`config.mk`:
```
export PLATFORM = ihp-sg13g2
export DESIGN_NAME = sprite_drawer
export DESIGN_NICKNAME = d
export VERILOG_FILES = /design/src/rtl/sprite_pkg.sv /design/src/rtl/pixel_scan_counter.sv /design/src/rtl/sprite_drawer.sv
export SDC_FILE = /design/constraint.sdc
export NUM_CORES = 1
export LEC_CHECK = 0
export CELL_PAD_IN_SITES_DETAIL_PLACEMENT = 1
export CELL_PAD_IN_SITES_GLOBAL_PLACEMENT = 1
export CORE_ASPECT_RATIO = 0.75
export CORE_UTILIZATION = 53
export CTS_BUF_LIST = sg13g2_buf_4 sg13g2_buf_8 sg13g2_buf_16
export DETAILED_ROUTE_END_ITERATION = 10
export DONT_BUFFER_PORTS = 1
export PLACE_DENSITY_LB_ADDON = 0.25
export REMOVE_ABC_BUFFERS = 1
export SYNTH_ARGS = -nofsm -noshare
export SYNTH_HDL_FRONTEND = slang
export SYNTH_SLANG_ARGS = --single-unit
```
`constraint.sdc`:
```
create_clock -name clock -period 4.6 [get_ports clock]
set_input_delay 0.69 -clock clock [delete_from_list [all_inputs] [get_ports clock]]
set_output_delay 0.69 -clock clock [all_outputs]
set_load 0.01 [all_outputs]
```
`src/rtl/sprite_pkg.sv`:
```
// Shared constants for the sprite drawer: screen geometry, FSM state codes, draw kinds and
// the background ROM address helper.
package sprite_pkg;

    localparam int unsigned SCREEN_W  = 320;
    localparam int unsigned SCREEN_H  = 240;
    localparam int unsigned BG_ADDR_W = 17;

    // FSM state codes
    localparam logic [2:0] StIdle    = 3'd0;
    localparam logic [2:0] StLatch   = 3'd1;
    localparam logic [2:0] StScan    = 3'd2;
    localparam logic [2:0] StFlush   = 3'd3;
    localparam logic [2:0] StDone    = 3'd4;
    localparam logic [2:0] StRelease = 3'd5;

    // Kind of draw request being serviced
    localparam logic KindBg   = 1'b0;
    localparam logic KindChar = 1'b1;

    // Linear background ROM address for an on-screen pixel (y*320 + x).
    function automatic logic [BG_ADDR_W-1:0] bg_addr(input logic [9:0] x, input logic [8:0] y);
        return BG_ADDR_W'(y) * BG_ADDR_W'(SCREEN_W) + BG_ADDR_W'(x);
    endfunction

endpackage

```
`src/rtl/pixel_scan_counter.sv`:
```
// Raster counter over a SPRITE_W x SPRITE_H window.
// Ports:
//   clk_i, rst_ni   clock, asynchronous active-low reset
//   clear_i         return to (0,0); has priority over enable_i
//   enable_i        advance one pixel; col wraps at SPRITE_W-1 and bumps row
//   col_o, row_o    current pixel position inside the window
//   last_o          high while the counter sits on the bottom-right pixel
module pixel_scan_counter #(
    parameter int unsigned SPRITE_W = 8,
    parameter int unsigned SPRITE_H = 8,
    localparam int unsigned COL_W = $clog2(SPRITE_W),
    localparam int unsigned ROW_W = $clog2(SPRITE_H)
) (
    input  logic             clk_i,
    input  logic             rst_ni,
    input  logic             clear_i,
    input  logic             enable_i,
    output logic [COL_W-1:0] col_o,
    output logic [ROW_W-1:0] row_o,
    output logic             last_o
);

    logic [COL_W-1:0] col_q, col_d;
    logic [ROW_W-1:0] row_q, row_d;
    logic             col_last, row_last;

    assign col_last = (col_q == COL_W'(SPRITE_W - 1));
    assign row_last = (row_q == ROW_W'(SPRITE_H - 1));

    always_comb begin
        col_d = col_q;
        row_d = row_q;
        if (clear_i) begin
            col_d = '0;
            row_d = '0;
        end else if (enable_i) begin
            if (col_last) begin
                col_d = '0;
                row_d = row_last ? '0 : row_q + 1'b1;
            end else begin
                col_d = col_q + 1'b1;
            end
        end
    end

    always_ff @(posedge clk_i or negedge rst_ni) begin
        if (!rst_ni) begin
            col_q <= '0;
            row_q <= '0;
        end else begin
            col_q <= col_d;
            row_q <= row_d;
        end
    end

    assign col_o  = col_q;
    assign row_o  = row_q;
    assign last_o = col_last && row_last;

endmodule

```
`src/rtl/sprite_drawer.sv`:
```
// Sprite drawer: answers drawBG/drawChar requests by scanning a SPRITE_W x SPRITE_H window
// anchored at (xCoordinate, yCoordinate), fetching each pixel from the background or
// character ROM and writing it to the VGA adapter.
// Ports:
//   clock, resetn            clock, asynchronous active-low reset
//   drawBG, drawChar         level requests (BG wins when both are high)
//   xCoordinate, yCoordinate sprite top-left anchor
//   bgAddr/bgData            background ROM (data one cycle after address)
//   charAddr/charData        character ROM (data one cycle after address)
//   vgaX, vgaY, colour, plot VGA adapter write port
//   doneBG, doneChar         one-cycle completion pulses
// Build option: define CHAR_TRANSPARENCY_EN to suppress plotting of character pixels whose
// colour equals TRANSPARENT.
module sprite_drawer
    import sprite_pkg::*;
#(
    parameter int unsigned          SPRITE_W    = 8,
    parameter int unsigned          SPRITE_H    = 8,
    parameter int unsigned          COLOUR_W    = 3,
    parameter logic [COLOUR_W-1:0]  TRANSPARENT = '0,
    localparam int unsigned COL_W       = $clog2(SPRITE_W),
    localparam int unsigned ROW_W       = $clog2(SPRITE_H),
    localparam int unsigned CHAR_ADDR_W = COL_W + ROW_W
) (
    input  logic                   clock,
    input  logic                   resetn,
    input  logic                   drawBG,
    input  logic                   drawChar,
    input  logic [8:0]             xCoordinate,
    input  logic [7:0]             yCoordinate,
    output logic [BG_ADDR_W-1:0]   bgAddr,
    input  logic [COLOUR_W-1:0]    bgData,
    output logic [CHAR_ADDR_W-1:0] charAddr,
    input  logic [COLOUR_W-1:0]    charData,
    output logic [8:0]             vgaX,
    output logic [7:0]             vgaY,
    output logic [COLOUR_W-1:0]    colour,
    output logic                   plot,
    output logic                   doneBG,
    output logic                   doneChar
);

`ifdef CHAR_TRANSPARENCY_EN
    localparam bit TranspEn = 1'b1;
`else
    localparam bit TranspEn = 1'b0;
`endif

    logic [2:0] state_q, state_d;
    logic       kind_q, kind_d;
    logic [8:0] anchor_x_q, anchor_x_d;
    logic [7:0] anchor_y_q, anchor_y_d;
    logic [8:0] vga_x_q, vga_x_d;
    logic [7:0] vga_y_q, vga_y_d;
    logic       plot_q, plot_d;
    logic       done_bg_q, done_bg_d;
    logic       done_char_q, done_char_d;

    logic [COL_W-1:0] col;
    logic [ROW_W-1:0] row;
    logic             last_pixel;
    logic             scanning;
    logic [9:0]       x_sum;
    logic [8:0]       y_sum;
    logic             in_screen;
    logic             req_held;
    logic             transparent_hit;

    assign scanning = (state_q == StScan);

    pixel_scan_counter #(
        .SPRITE_W (SPRITE_W),
        .SPRITE_H (SPRITE_H)
    ) u_scan (
        .clk_i    (clock),
        .rst_ni   (resetn),
        .clear_i  (state_q == StLatch),
        .enable_i (scanning),
        .col_o    (col),
        .row_o    (row),
        .last_o   (last_pixel)
    );

    // Widened sums so pixels hanging off the right/bottom edge are detected, not wrapped.
    assign x_sum     = {1'b0, anchor_x_q} + 10'(col);
    assign y_sum     = {1'b0, anchor_y_q} + 9'(row);
    assign in_screen = (x_sum < 10'(SCREEN_W)) && (y_sum < 9'(SCREEN_H));

    // Off-screen pixels read address 0 so the ROM is never addressed past its end.
    assign bgAddr   = (scanning && in_screen) ? bg_addr(x_sum, y_sum) : '0;
    assign charAddr = scanning ? {row, col} : '0;

    assign req_held = (kind_q == KindChar) ? drawChar : drawBG;

    always_comb begin
        state_d    = state_q;
        kind_d     = kind_q;
        anchor_x_d = anchor_x_q;
        anchor_y_d = anchor_y_q;
        case (state_q)
            StIdle: begin
                if (drawBG) begin
                    state_d = StLatch;
                    kind_d  = KindBg;
                end else if (drawChar) begin
                    state_d = StLatch;
                    kind_d  = KindChar;
                end
            end
            StLatch: begin
                anchor_x_d = xCoordinate;
                anchor_y_d = yCoordinate;
                state_d    = StScan;
            end
            StScan:    if (last_pixel) state_d = StFlush;
            StFlush:   state_d = StDone;
            StDone:    state_d = StRelease;
            // Hold here until the serviced request drops so a held level cannot retrigger.
            StRelease: if (!req_held) state_d = StIdle;
            default:   state_d = StIdle;
        endcase
    end

    // Output stage: aligned with ROM data, which arrives one cycle after the address.
    always_comb begin
        vga_x_d     = scanning ? x_sum[8:0] : vga_x_q;
        vga_y_d     = scanning ? y_sum[7:0] : vga_y_q;
        plot_d      = scanning && in_screen;
        done_bg_d   = (state_q == StFlush) && (kind_q == KindBg);
        done_char_d = (state_q == StFlush) && (kind_q == KindChar);
    end

    always_ff @(posedge clock or negedge resetn) begin
        if (!resetn) begin
            state_q     <= StIdle;
            kind_q      <= KindBg;
            anchor_x_q  <= '0;
            anchor_y_q  <= '0;
            vga_x_q     <= '0;
            vga_y_q     <= '0;
            plot_q      <= 1'b0;
            done_bg_q   <= 1'b0;
            done_char_q <= 1'b0;
        end else begin
            state_q     <= state_d;
            kind_q      <= kind_d;
            anchor_x_q  <= anchor_x_d;
            anchor_y_q  <= anchor_y_d;
            vga_x_q     <= vga_x_d;
            vga_y_q     <= vga_y_d;
            plot_q      <= plot_d;
            done_bg_q   <= done_bg_d;
            done_char_q <= done_char_d;
        end
    end

    assign transparent_hit = TranspEn && (kind_q == KindChar) && (charData == TRANSPARENT);

    assign vgaX     = vga_x_q;
    assign vgaY     = vga_y_q;
    assign plot     = plot_q && !transparent_hit;
    assign colour   = plot_q ? ((kind_q == KindChar) ? charData : bgData) : '0;
    assign doneBG   = done_bg_q;
    assign doneChar = done_char_q;

endmodule

```
* Yosys cells after proc, flatten, opt, wreduce, memory -nomap -nowiden
Index checks and enable logic that the tools add are counted.
** Operators by class
- Bitwise gates (word level) :: 1
- Order comparisons :: 2
- Equality and inequality tests :: 10
- $add $sub $neg :: 5
- Reductions and logical operators :: 12
- Mux-type cells :: 19
- Multipliers :: 1
** Operator list (number)
- 3-bit two-way mux :: 13
- 3-bit one-hot mux with 6 select lines :: 1
- 17-bit by 10-bit adder with 17-bit output :: 1
- 17-bit two-way mux :: 1
- 3-bit == test, second input constant :: 4
- 9-bit by 3-bit multiplier with 11-bit output, second input constant :: 1
- 9-bit by 3-bit adder with 10-bit output :: 1
- 10-bit by 9-bit < comparator with 1-bit output, second input constant :: 1
- 8-bit by 3-bit adder with 9-bit output :: 1
- 9-bit by 8-bit < comparator with 1-bit output, second input constant :: 1
- 3-bit by 1-bit adder with 3-bit output, second input constant :: 2
- 3-bit by 2-bit == test with 1-bit output, second input constant :: 2
- 6-bit two-way mux :: 1
- 2-bit nonzero test :: 3
- 1-bit logical AND :: 5
- 2-bit != test, second input constant :: 2
- 2-bit AND reduction :: 2
- 3-bit by 1-bit == test with 1-bit output, second input constant :: 1
- 3-bit zero test :: 1
- 1-bit two-way mux :: 3
- 3-bit != test, second input constant :: 1
- 3-bit AND reduction :: 1
- 1-bit inverter :: 1
** Word-level totals
- Output and inout bits :: 46
- Register bits :: 47

* Logic depth before layout (Yosys ltp)
Gate-level depths: netlist of run 1.
- Depth in word-level cells :: 5
- Depth in mapped cells :: 12
- Mapped depth without buffers :: 10

* Cells and area by module
Synthesis of run 1 repeated with hierarchy kept, for this count alone.
** Second synthesis, totals
- Cell total of the unflattened synthesis :: 429
- Area, all modules :: 6393.8 µm²
** By module, submodules not included
- sprite_drawer :: seq. area each 2008.5 µm², area each 5893.1 µm², cells each 402, instances 1
- pixel_scan_counter :: seq. area each 293.9 µm², area each 500.8 µm², cells each 27, instances 1

* Worst setup path after synthesis of run 1
No wires, ideal clock.
- Path kind :: register -> output
- Start point :: register u_scan.row_q[2], in the netlist u_scan.row_o[2]
- End point :: output port bgAddr[15]
- Path slack :: 2.005 ns
- Arrival time :: 1.905 ns
- Buffers on the path :: 1
- Cell stages (with the launch flop) :: 12
- Path through :: dfrbpq_1 -> buf_8 -> xnor2_1 -> and4_1 -> o21ai_1 -> mux2_1 -> mux2_2 -> xnor2_1 -> a221oi_1 -> nand3_1 -> a221oi_1 -> mux2_1
** Between the ends
- Longest elaborated chain between the ends :: 5
- Elaborated cells between the ends (all ways) :: 7
- Classes of those cells :: 2 x add/sub; 1 x mul; 1 x order compare; 1 x mux; 2 x reduce/logical
** RTL lines
- start, declared :: line pixel_scan_counter.sv:24 : logic [ROW_W-1:0] row_q, row_d;
- start signal, assigned :: line pixel_scan_counter.sv:52 : row_q <= row_d;
- 8-bit by 3-bit adder with 9-bit output (*) :: line sprite_drawer.sv:86 : assign y_sum = {1'b0, anchor_y_q} + 9'(row);
- branches (longest 3 deep; another with 17-bit by 10-bit adder with 17-bit output)
- 17-bit two-way mux (*) :: line sprite_drawer.sv:90 : assign bgAddr = (scanning && in_screen) ? bg_addr(x_sum, y_sum) : '0;
- end, declared :: line sprite_drawer.sv:31 : output logic [BG_ADDR_W-1:0] bgAddr,
Every way passes the cells marked *.

* Worst setup path after layout of run 1
- Start point :: register anchor_y_q[0]
- End point :: output port bgAddr[15]
** Between the ends
- Longest elaborated chain between the ends :: 5
- Elaborated cells between the ends (all ways) :: 7
- Classes of those cells :: 2 x add/sub; 1 x mul; 1 x order compare; 1 x mux; 2 x reduce/logical
** RTL lines
- start, declared :: line sprite_drawer.sv:52 : logic [7:0] anchor_y_q, anchor_y_d;
- start signal, assigned :: line sprite_drawer.sv:148 : anchor_y_q <= anchor_y_d;
- 8-bit by 3-bit adder with 9-bit output (*) :: line sprite_drawer.sv:86
- branches (longest 3 deep; another with 17-bit by 10-bit adder with 17-bit output)
- 17-bit two-way mux (*) :: line sprite_drawer.sv:90
Marks and branches as above.

==> impl_metrics.py, run 1 <==
metrics = {
    "drt": {
        "firstDrtPassIters": 4,
        "dr_wl_metal4_um": 246,
        "via_count": 3263,
        "viasPerCell": 6.76,
        "wl_per_cell_um": 29.7,
        "drt_iter0_markers": 200,
        "drc_errors": 0,
        "metal3WireLength_mm": 6.63,
        "wl_metal2_mm": 7.44,
        "ant_nets": 0,
        "drt_wl_total_mm": 14.3,
    },
    "logic_synthesis": {
        "syn-instance-count": 480,
        "postSynthAreaPerCell_um2": 13.9,
        "synth_top_area_cell": "dfrbpq_1",
        "synth.top_cell.area_share_pct": 34.6,
        "yosysMostFrequentCell": "nand2_1",
        "yosysWarnings": 1,
        "yosysSeqAreaShare_pct": 34.6,
        "ys.flop_type": "dfrbpq_1",
        "syn_area_um2": 6660,
        "synthTopCellsByArea": "dfrbpq_1, xnor2_1, o21ai_1",
        "ys_types": 31,
        "synth-seq-cells": 47,
        "yosys-top-cells-count": "nand2_1, o21ai_1, dfrbpq_1",
    },
    "floorplan": {
        "pin_count": 73,
        "rows": 25,
        "start_util_pct": 54.5,
        "coreArea_um2": 12200,
        "die_area_um2": 21700,
        "die_h_um": 132,
        "die_x_um": 164,
        "n_tap_cell": 0,
    },
    "final_layout": {
        "nFillCells": 868,
        "fin_area_um2": 6690,
        "syn2layout_area_growth_pct": 0.491,
        "drive_gt1_share_pct": 2.48,
        "diodes": 0,
        "layout.nets": 511,
    },
    "timing": {
        "final.setup_skew_ns": 0.00608,
        "tightest_slew_ns": 0.349,
        "relSlewSlack_pct": 86.1,
        "min_period_ns": 3.28,
        "max_freq_mhz": 305,
        "finalMaxSlewViolations": 0,
        "post-route-period-util_pct": 71.4,
        "drv_fanout": 0,
        "holdWs_ns": 0.319,
        "finalSetupViolations": 0,
        "rsz0062_at_grt": "no",
        "hold_viol": 0,
        "tns_ns": 0,
    },
    "cts": {
        "cts_sinks": 47,
        "cts_setup_buffers": 0,
        "post_cts_resized": 0,
        "cts_buffer_depth": 2,
        "ctsHoldBuffers": 0,
        "ctsHtreeMaxLevel": 3,
        "cts_root_buffer": "buf_4",
        "clk_latency_ns": 0.24,
        "clk_pin_slew_worst_paths_ns": 0.05,
        "tritoncts": "built",
        "cts_buffers": 9,
    },
    "pwr": {
        "peakVddDrop_mv": 3.84,
        "clkPwrFrac_pct": 7.5,
        "p_per_area_nw_per_um2": 327,
        "seqPwrFrac_pct": 42.4,
        "comb_power_share_pct": 50.2,
        "internal-power_mw": 1.31,
        "finalPower_mw": 2.19,
        "switching_share_pct": 40.0,
        "power.leakage_nw": 322,
        "switchingPower_uw": 874,
    },
    "global_route": {
        "antenna_found_initial": 0,
        "grt_usage_pct": 9.04,
        "grt_pass1_wl_mm": 22.7,
        "overflow": 0,
        "grt_max_degree": 48,
        "grt_pass1_vias": 3345,
    },
    "setup_path": {
        "worstSetupStartpointType": "register",
        "cp-startpoint": "anchor_y_q[0]$_DFFE_PN0P_",
        "reg2reg_from": "anchor_y_q[0]$_DFFE_PN0P_",
        "cp_max_fo": 8,
        "cp.required_ns": 3.91,
        "regToRegSetupSlack_ns": 2.75,
        "cp.arrival_ns": 2.59,
        "r2r_cells": 8,
        "critPathKind": "reg -> out",
        "r2r_end": "plot_q$_DFF_PN0_",
        "cp-end-kind": "primary output",
        "cp-endpoint": "bgAddr[15]",
    },
    "worst_hold_path": {
        "hp-class": "reg -> reg",
    },
    "placement": {
        "gp_congestion": 0.477,
        "hpwl_mm": 11.5,
        "placed_area_um2": 6550,
        "portBuffers": 0,
    },
    "status": {
        "outcome": "finished clean",
    },
    "run": {
        "maxCapViolations": 0,
    },
}
==> flip-flops by register name, indices dropped and copies added (netlist names), 3 cells and up <==
name and count:
anchor_x_q 9, anchor_y_q 8, state_q 3, u_scan.col_o 3, u_scan.row_o 3, vgaX 9
vgaY 8
==> kinds of logic (layout without fill, tap and decap cells) <==
kind of cell	count (synthesis)	count (layout)	share of synthesized area (%)
xor+xnor	41	41	8.94
mux	24	24	6.57
buf+inv	50	53	5.94
compound gates	101	101	15.1
flops	47	47	34.6
simple gates	217	217	28.8
==> metrics by stage <==
| step | worst slack, ns | std cells | util [%] |
|---|---|---|---|
| global placement | 1.70 | 473 | 53.7 |
| global route | 1.04 | 483 | 54.8 |
| CTS | 1.31 | 483 | 54.8 |
| finish | 1.32 | 483 | 54.8 |
| detailed placement | 1.58 | 473 | 53.7 |
| floorplan | 1.91 | 442 | - |
==> placed cells by master (no fill, tap or decap) <==
cell / synthesis / routed
nand4_1: 8 / 8
nor2_1: 43 / 43
xor2_1: 9 / 9
inv_1: 11 / 12
or2_1: 8 / 8
nor3_2: 1 / 1
nor4_1: 7 / 7
a21o_1: 7 / 7
buf_1: 31 / 31
inv_2: 1 / 1
o21ai_1: 48 / 48
nand2b_1: 10 / 10
mux2_1: 23 / 23
or3_1: 5 / 5
nor2b_1: 7 / 7
a21oi_1: 29 / 29
a221oi_1: 9 / 9
and2_1: 18 / 18
dfrbpq_1: 47 / 47
nor3_1: 14 / 14
nand3_1: 24 / 24
mux2_2: 1 / 1
nand2_1: 54 / 54
buf_4: 2 / 9
nand3b_1: 4 / 4
xnor2_1: 32 / 32
and4_1: 5 / 5
a22oi_1: 8 / 8
and3_1: 9 / 9
==> worst max-delay path, stage by stage, from the launching register on <==
cell	delay, ns
dfrbpq_1	0.22
buf_1	0.17
a21o_1	0.16
a221oi_1	0.25
nor2_1	0.12
mux2_1	0.15
mux2_2	0.15
xnor2_1	0.15
a221oi_1	0.28
nand3_1	0.23
a221oi_1	0.23
mux2_1	0.24
==> power by group through the flow <==
stage	sequential [mW]	combinational [mW]	clock [mW]
2_1_floorplan	0.939	0.787	0
3_3_place_gp	0.930	1.05	0
3_5_place_dp	0.937	1.08	0
4_1_cts	0.930	1.09	0.169
5_1_grt	0.947	1.22	0.184
6_report	0.927	1.10	0.164
==> layer usage <==
layer,GRT usage (%),vias up,share of wire (%)
Metal1,-,1704,-
Metal2,21.6,1512,52
Metal3,15.1,47,46
Metal4,0,0,1.7
Metal5,0,-,0
==> cell type report <==
type                       count  area [µm²]  area share, %
inverter                      12        67.1           1.00
clock inverter                 1        5.44         0.0814
clock buffer                   9         131           1.95
sequential                    47        2300           34.4
multi-input combinational    383        3960           59.2
timing repair buffer          31         225           3.36
==> worst min-delay path by stage <==
stage,startpoint,to,cells past startpoint
2_1_floorplan,vgaX[7]$_DFFE_PN0P_,vgaX[7]$_DFFE_PN0P_,2
3_3_place_gp,vgaY[5]$_DFFE_PN0P_,vgaY[5]$_DFFE_PN0P_,2
3_5_place_dp,vgaY[5]$_DFFE_PN0P_,vgaY[5]$_DFFE_PN0P_,2
4_1_cts,vgaY[5]$_DFFE_PN0P_,vgaY[5]$_DFFE_PN0P_,2
5_1_grt,vgaX[7]$_DFFE_PN0P_,vgaX[7]$_DFFE_PN0P_,2
6_report,vgaX[6]$_DFFE_PN0P_,vgaX[6]$_DFFE_PN0P_,2
Power figures use the tool's default switching activity.
==> run 2: changes to the inputs <==
--- a/config.mk
+++ b/config.mk
@@ -8,7 +8,7 @@
 export CELL_PAD_IN_SITES_DETAIL_PLACEMENT = 1
 export CELL_PAD_IN_SITES_GLOBAL_PLACEMENT = 1
 export CORE_ASPECT_RATIO = 0.75
-export CORE_UTILIZATION = 53
+export CORE_UTILIZATION = 45
 export CTS_BUF_LIST = sg13g2_buf_4 sg13g2_buf_8 sg13g2_buf_16
 export DETAILED_ROUTE_END_ITERATION = 10
 export DONT_BUFFER_PORTS = 1
==> constraint.sdc (replaced) <==
create_clock -name clock -period 2.8 [get_ports clock]
set_input_delay 0.42 -clock clock [delete_from_list [all_inputs] [get_ports clock]]
set_output_delay 0.42 -clock clock [all_outputs]
set_load 0.01 [all_outputs]
==> run 2 against run 1 <==
Net effect: clock power increased by 150%; via count rose by 8.5%; first-iteration DRC count grew 20%; largest cell class unchanged; count of clock-buffer cells in the layout did not move; combinational power up 81%; critical path type unchanged; sequential power up 66%; final area rose by 6.6%; hold slack worse by 0.0062 ns; power rose by 80%; non-clock buffer count rose by 37.
==> impl_metrics.py, run 2 (synthesis results as in run 1) <==
metrics = {
    "drt": {
        "viasPerCell": 6.81,
        "drc_errors": 0,
        "drt_iter0_markers": 240,
        "via_count": 3541,
        "metal3WireLength_mm": 7.28,
        "wl_metal2_mm": 8.28,
        "dr_wl_metal4_um": 358,
        "ant_nets": 0,
        "wl_per_cell_um": 30.6,
        "firstDrtPassIters": 4,
        "drt_wl_total_mm": 15.9,
    },
    "pwr": {
        "p_per_area_nw_per_um2": 552,
        "power.leakage_nw": 429,
        "peakVddDrop_mv": 8.84,
        "switchingPower_mw": 1.55,
        "comb_power_share_pct": 50.5,
        "internal-power_mw": 2.38,
        "seqPwrFrac_pct": 39.2,
        "clkPwrFrac_pct": 10.3,
        "switching_share_pct": 39.4,
    },
    "timing": {
        "tns_ns": 0,
        "max_freq_mhz": 365,
        "drv_fanout": 0,
        "post-route-period-util_pct": 97.9,
        "hold_viol": 0,
        "finalMaxSlewViolations": 0,
        "min_period_ns": 2.74,
        "tightest_slew_ns": 0.347,
        "rsz0062_at_grt": "yes",
        "final.setup_skew_ns": 0.00371,
        "finalSetupViolations": 0,
        "relSlewSlack_pct": 86.1,
    },
    "final_layout": {
        "diodes": 0,
        "mostFrequentLayoutCell": "buf_1",
        "syn2layout_area_growth_pct": 7.12,
        "layout.nets": 548,
        "finish.utilization_pct": 49.8,
        "drive_gt1_share_pct": 7.31,
        "layout_common_cells": "buf_1, nand2_1, o21ai_1",
        "fin_area_um2": 7130,
    },
    "floorplan": {
        "pin_count": 73,
        "coreArea_um2": 14300,
        "n_tap_cell": 0,
        "rows": 27,
        "die_area_um2": 24600,
        "die_x_um": 175,
        "start_util_pct": 46.5,
        "die_h_um": 140,
    },
    "setup_path": {
        "r2r_end": "plot_q$_DFF_PN0_",
        "critPathKind": "reg -> out",
        "cp.required_ns": 2.38,
        "slowest_delay_ns": 0.28,
        "cp_slowest_cell": "a221oi_1",
        "cp-end-kind": "primary output",
        "r2r_cells": 10,
        "cp_max_fo": 7,
        "worstSetupStartpointType": "register",
        "reg2reg_from": "u_scan.row_o[0]$_DFFE_PN0P_",
        "path_cells": "buf_1 > nand3_1 > a221oi_1 > o21ai_1 > mux2_1 > mux2_2 > xnor2_1 > a221oi_1 > nand3_1 > buf_2 > a221oi_1 > a21o_1",
        "cp.arrival_ns": 2.32,
        "crit_path_frequent_cell": "a221oi_1",
        "cp-startpoint": "u_scan.row_o[0]$_DFFE_PN0P_",
        "regToRegSetupSlack_ns": 0.95,
    },
    "global_route": {
        "grt_pass1_wl_mm": 23.9,
        "grt_max_degree": 48,
        "antenna_found_initial": 0,
        "grt_pass1_vias": 3493,
        "grt_usage_pct": 8.46,
        "overflow": 0,
    },
    "run": {
        "maxCapViolations": 0,
    },
    "placement": {
        "hpwl_mm": 12.1,
        "placed_area_um2": 6580,
        "portBuffers": 0,
        "gp_congestion": 0.467,
    },
    "worst_hold_path": {
        "min_from": "vgaY[1]$_DFFE_PN0P_",
        "hp-class": "reg -> reg",
        "hold_end": "vgaY[1]$_DFFE_PN0P_",
        "min_delay_path_depth": 2,
    },
    "cts": {
        "cts_sinks": 47,
        "cts_buffer_depth": 2,
        "ctsHoldBuffers": 0,
        "ctsHtreeMaxLevel": 3,
        "tritoncts": "built",
        "cts_buffers": 9,
        "clk_latency_ns": 0.17,
        "clk_pin_slew_worst_paths_ns": 0.03,
        "cts_root_buffer": "buf_8",
    },
    "status": {
        "outcome": "finished clean",
    },
}
-- run 2: layer usage --
layer | track usage [%] | share of wire, % | vias to the layer above
Metal5 | 0 | 0 | -
Metal4 | 0 | 2.2 | 0
Metal3 | 13.6 | 46 | 69
Metal2 | 21.1 | 52 | 1696
Metal1 | - | - | 1776
-- run 2: timing repair --
| item | CTS | global route |
|---|---|---|
| setup buffers | 11 | 22 |
| resized for setup | 0 | 24 |
| pin swaps | 6 | 18 |
| setup endpoints to repair | 5 | 5 |
-- run 2: power groups by stage --
stage / Sequential, mW / Clock (mW) / Combinational [mW]
2_1_floorplan: 1.54 / 0 / 1.29
3_3_place_gp: 1.54 / 0 / 1.75
3_5_place_dp: 1.55 / 0 / 1.81
4_1_cts: 1.54 / 0.416 / 1.85
5_1_grt: 1.58 / 0.448 / 2.19
6_report: 1.54 / 0.405 / 1.99
-- run 2: stage by stage --
step / hold WS, ns / worst slack (ns) / cells / power [mW]
after floorplan: 0.287 / 0.383 / 442 / 2.83
after global placement: 0.308 / 0.232 / 477 / 3.29
after detailed placement: 0.314 / 0.0685 / 477 / 3.36
after CTS: 0.313 / 0.00825 / 498 / 3.81
after global routing: 0.303 / -0.153 / 520 / 4.22
final: 0.313 / 0.0588 / 520 / 3.93
-- run 2: cell type report --
type	count	area [µm²]
Clock buffer	9	212
Clock inverter	1	5.44
Fill cell	1027	7180
Inverter	12	67.1
Multi-Input combinational cell	383	4000
Sequential cell	47	2310
Timing Repair Buffer	68	533
-- run 2: worst max path at each step --
stage	to	slack [ns]
CTS	bgAddr[15]	0.008
finish	bgAddr[16]	0.06
global route	bgAddr[15]	-0.15
floorplan	bgAddr[15]	0.38
detailed placement	bgAddr[15]	0.07
global placement	bgAddr[15]	0.23
-- run 2: worst max-delay path: cells and delay by family, from the launching register on --
| family | cells | cell delay, ns |
|---|---|---|
| xor gates and xnor gates | 1 | 0.14 |
| muxes | 2 | 0.29 |
| AOI/OAI and AO/OA | 5 | 1.00 |
| and+or+nand+nor | 2 | 0.30 |
| buffers and inverters | 2 | 0.21 |
| DFF | 1 | 0.22 |
==> run 3: changes to the inputs <==
--- a/config.mk
+++ b/config.mk
@@ -5,13 +5,12 @@
 export SDC_FILE = /design/constraint.sdc
 export NUM_CORES = 1
 export LEC_CHECK = 0
+export BUFFER_PORTS_ARGS = -buffer_cell sg13g2_buf_2
 export CELL_PAD_IN_SITES_DETAIL_PLACEMENT = 1
 export CELL_PAD_IN_SITES_GLOBAL_PLACEMENT = 1
 export CORE_ASPECT_RATIO = 0.75
-export CORE_UTILIZATION = 45
-export CTS_BUF_LIST = sg13g2_buf_4 sg13g2_buf_8 sg13g2_buf_16
+export CORE_UTILIZATION = 40
 export DETAILED_ROUTE_END_ITERATION = 10
-export DONT_BUFFER_PORTS = 1
 export PLACE_DENSITY_LB_ADDON = 0.25
 export REMOVE_ABC_BUFFERS = 1
 export SYNTH_ARGS = -nofsm -noshare
==> run 3 against run 2 <==
Net effect: core utilization is 0.92 points lower; sequential cell count unchanged; power up 5.8%; critical path depth down 1; setup slack worse by 0.0085 ns; maximum frequency decreased by 0.31%; critical path type unchanged; sequential power barely moved; critical endpoint is now bgAddr[15]; non-clock buffer count increased by 88; combinational power rose by 13%; clock skew is essentially flat; final cell count is 17% higher; routed wire length increased by 4.7%.
==> impl_metrics.py, run 3 (synthesis results as in run 1) <==
metrics = {
    "cts": {
        "ctsHoldBuffers": 0,
        "clk_pin_slew_worst_paths_ns": 0.03,
        "cts_sinks": 47,
        "clk_latency_ns": 0.17,
        "cts_root_buffer": "buf_8",
        "tritoncts": "built",
        "cts_buffers": 9,
        "ctsHtreeMaxLevel": 3,
        "cts_buffer_depth": 2,
    },
    "timing": {
        "drv_fanout": 0,
        "relSlewSlack_pct": 84.2,
        "rsz0062_at_grt": "yes",
        "tns_ns": 0,
        "max_freq_mhz": 364,
        "finalSetupViolations": 0,
        "finalMaxSlewViolations": 0,
        "holdWs_ns": 0.282,
        "hold_viol": 0,
        "tightest_slew_ns": 0.397,
        "min_period_ns": 2.75,
        "post-route-period-util_pct": 98.2,
        "setup_slack_ns": 0.0503,
        "final.setup_skew_ns": 0.00353,
    },
    "drt": {
        "drt_iter0_markers": 188,
        "drt_wl_total_mm": 16.7,
        "wl_per_cell_um": 27.4,
        "via_count": 3820,
        "firstDrtPassIters": 4,
        "ant_nets": 0,
        "viasPerCell": 6.28,
        "drc_errors": 0,
    },
    "final_layout": {
        "diodes": 0,
        "fin_area_um2": 7950,
        "instances_no_fill": 608,
        "layout.nets": 636,
        "finish.utilization_pct": 48.9,
        "drive_gt1_share_pct": 18.8,
        "mostFrequentLayoutCell": "buf_2",
        "syn2layout_area_growth_pct": 19.5,
        "layout_common_cells": "buf_2, buf_1, nand2_1",
        "nFillCells": 1184,
    },
    "global_route": {
        "overflow": 0,
        "grt_pass1_wl_mm": 25.6,
        "grt_usage_pct": 8.09,
        "grt_max_degree": 9,
        "antenna_found_initial": 0,
        "grt_pass1_vias": 3965,
    },
    "placement": {
        "portBuffers": 72,
        "dp_slack_ns": 0.0950,
        "place_inst": 560,
        "hpwl_mm": 13.1,
        "gp_congestion": 0.469,
        "placed_area_um2": 7310,
    },
    "worst_hold_path": {
        "hp-class": "reg -> reg",
        "hold_end": "vgaX[6]$_DFFE_PN0P_",
        "min_delay_path_depth": 2,
        "min_from": "vgaX[6]$_DFFE_PN0P_",
    },
    "setup_path": {
        "cp_slowest_cell": "a221oi_1",
        "cp-end-kind": "primary output",
        "r2r_cells": 8,
        "reg2reg_from": "u_scan.row_o[0]$_DFFE_PN0P_",
        "slowest_delay_ns": 0.27,
        "path_cells": "nand3_1 > a221oi_1 > o21ai_1 > mux2_1 > mux2_2 > xnor2_1 > a221oi_1 > nand3_1 > a221oi_1 > mux2_1 > buf_2",
        "worstSetupStartpointType": "register",
        "path_buf_inv": 1,
        "crit_path_frequent_cell": "a221oi_1",
        "cp_max_fo": 5,
        "critPathTopFamily": "compound AO/OA/AOI/OAI gates",
        "cp.arrival_ns": 2.33,
        "regToRegSetupSlack_ns": 1.00,
        "cp.required_ns": 2.38,
        "critPathKind": "reg -> out",
        "r2r_end": "plot_q$_DFF_PN0_",
    },
    "floorplan": {
        "rows": 29,
        "n_tap_cell": 0,
        "die_area_um2": 27000,
        "die_h_um": 147,
        "pin_count": 73,
        "coreArea_um2": 16300,
        "start_util_pct": 40.9,
        "die_x_um": 184,
    },
    "status": {
        "outcome": "finished clean",
    },
    "pwr": {
        "finalPower_mw": 4.16,
        "switching_share_pct": 38.6,
        "clkPwrFrac_pct": 9.8,
        "power.leakage_nw": 501,
        "peakVddDrop_mv": 5.50,
        "seqPwrFrac_pct": 36.3,
        "internal-power_mw": 2.55,
        "p_per_area_nw_per_um2": 523,
        "switchingPower_mw": 1.61,
        "comb_power_share_pct": 53.9,
    },
    "run": {
        "maxCapViolations": 0,
    },
}
## run 3: cell count changes in the layout (fill, tap and decap cells not counted), moves of 2 or more
cell     previous run  this run
buf_1              55        68
buf_2              10        82
a21oi_2             0         2
a21oi_1            29        27
buf_8               9        12
## run 3: power by group through the flow
stage / Sequential (mW) / Combinational (mW) / Clock [mW]
2_1_floorplan: 1.54 / 1.29 / 0
3_3_place_gp: 1.50 / 1.96 / 0
3_5_place_dp: 1.51 / 2.02 / 0
4_1_cts: 1.50 / 2.06 / 0.423
5_1_grt: 1.54 / 2.48 / 0.445
6_report: 1.51 / 2.24 / 0.410
## run 3: worst reg2reg max path: cells and delay by family, from the launching register on
kind,cells,stage delay [ns]
simple gates,3,0.62
flops,1,0.20
buf+inv,3,0.43
compound gates,2,0.39
## run 3: how the worst max path moves through the flow
stage               slack [ns]  cells after the start         end                         from
detailed placement        0.09                     14  bgAddr[15]  u_scan.row_o[1]$_DFFE_PN0P_
global route             -0.15                     11  bgAddr[15]    anchor_y_q[0]$_DFFE_PN0P_
floorplan                 0.38                     10  bgAddr[15]  u_scan.row_o[0]$_DFFE_PN0P_
finish                    0.05                     11  bgAddr[15]    anchor_y_q[0]$_DFFE_PN0P_
global placement          0.20                     14  bgAddr[15]  u_scan.row_o[1]$_DFFE_PN0P_
CTS                      0.002                     12  bgAddr[15]    anchor_y_q[0]$_DFFE_PN0P_
## run 3: final cells by class
cell class / count / area [µm²] / area share [%]
clock inverter: 1 / 5.44 / 0.0684
inverter: 12 / 67.1 / 0.844
sequential: 47 / 2310 / 29.0
multi-input combinational: 383 / 4010 / 50.4
clock buffer: 9 / 212 / 2.67
timing repair buffer: 156 / 1350 / 17.0
## run 3: timing repair
action / CTS / global route
cloned: 0 / 0
setup buffers: 4 / 34
hold endpoints to repair: 0 / 0
endpoints found under the setup margin: 3 / 6
pin swaps: 3 / 23
gates resized for setup: 2 / 32
## run 3: routing by layer
metal / routed length (µm) / vias up / track usage, %
Metal3: 7630 / 77 / 13.6
Metal1: - / 1953 / -
Metal2: 8770 / 1790 / 19.3
Metal5: 0 / - / 0
Metal4: 276 / 0 / 0
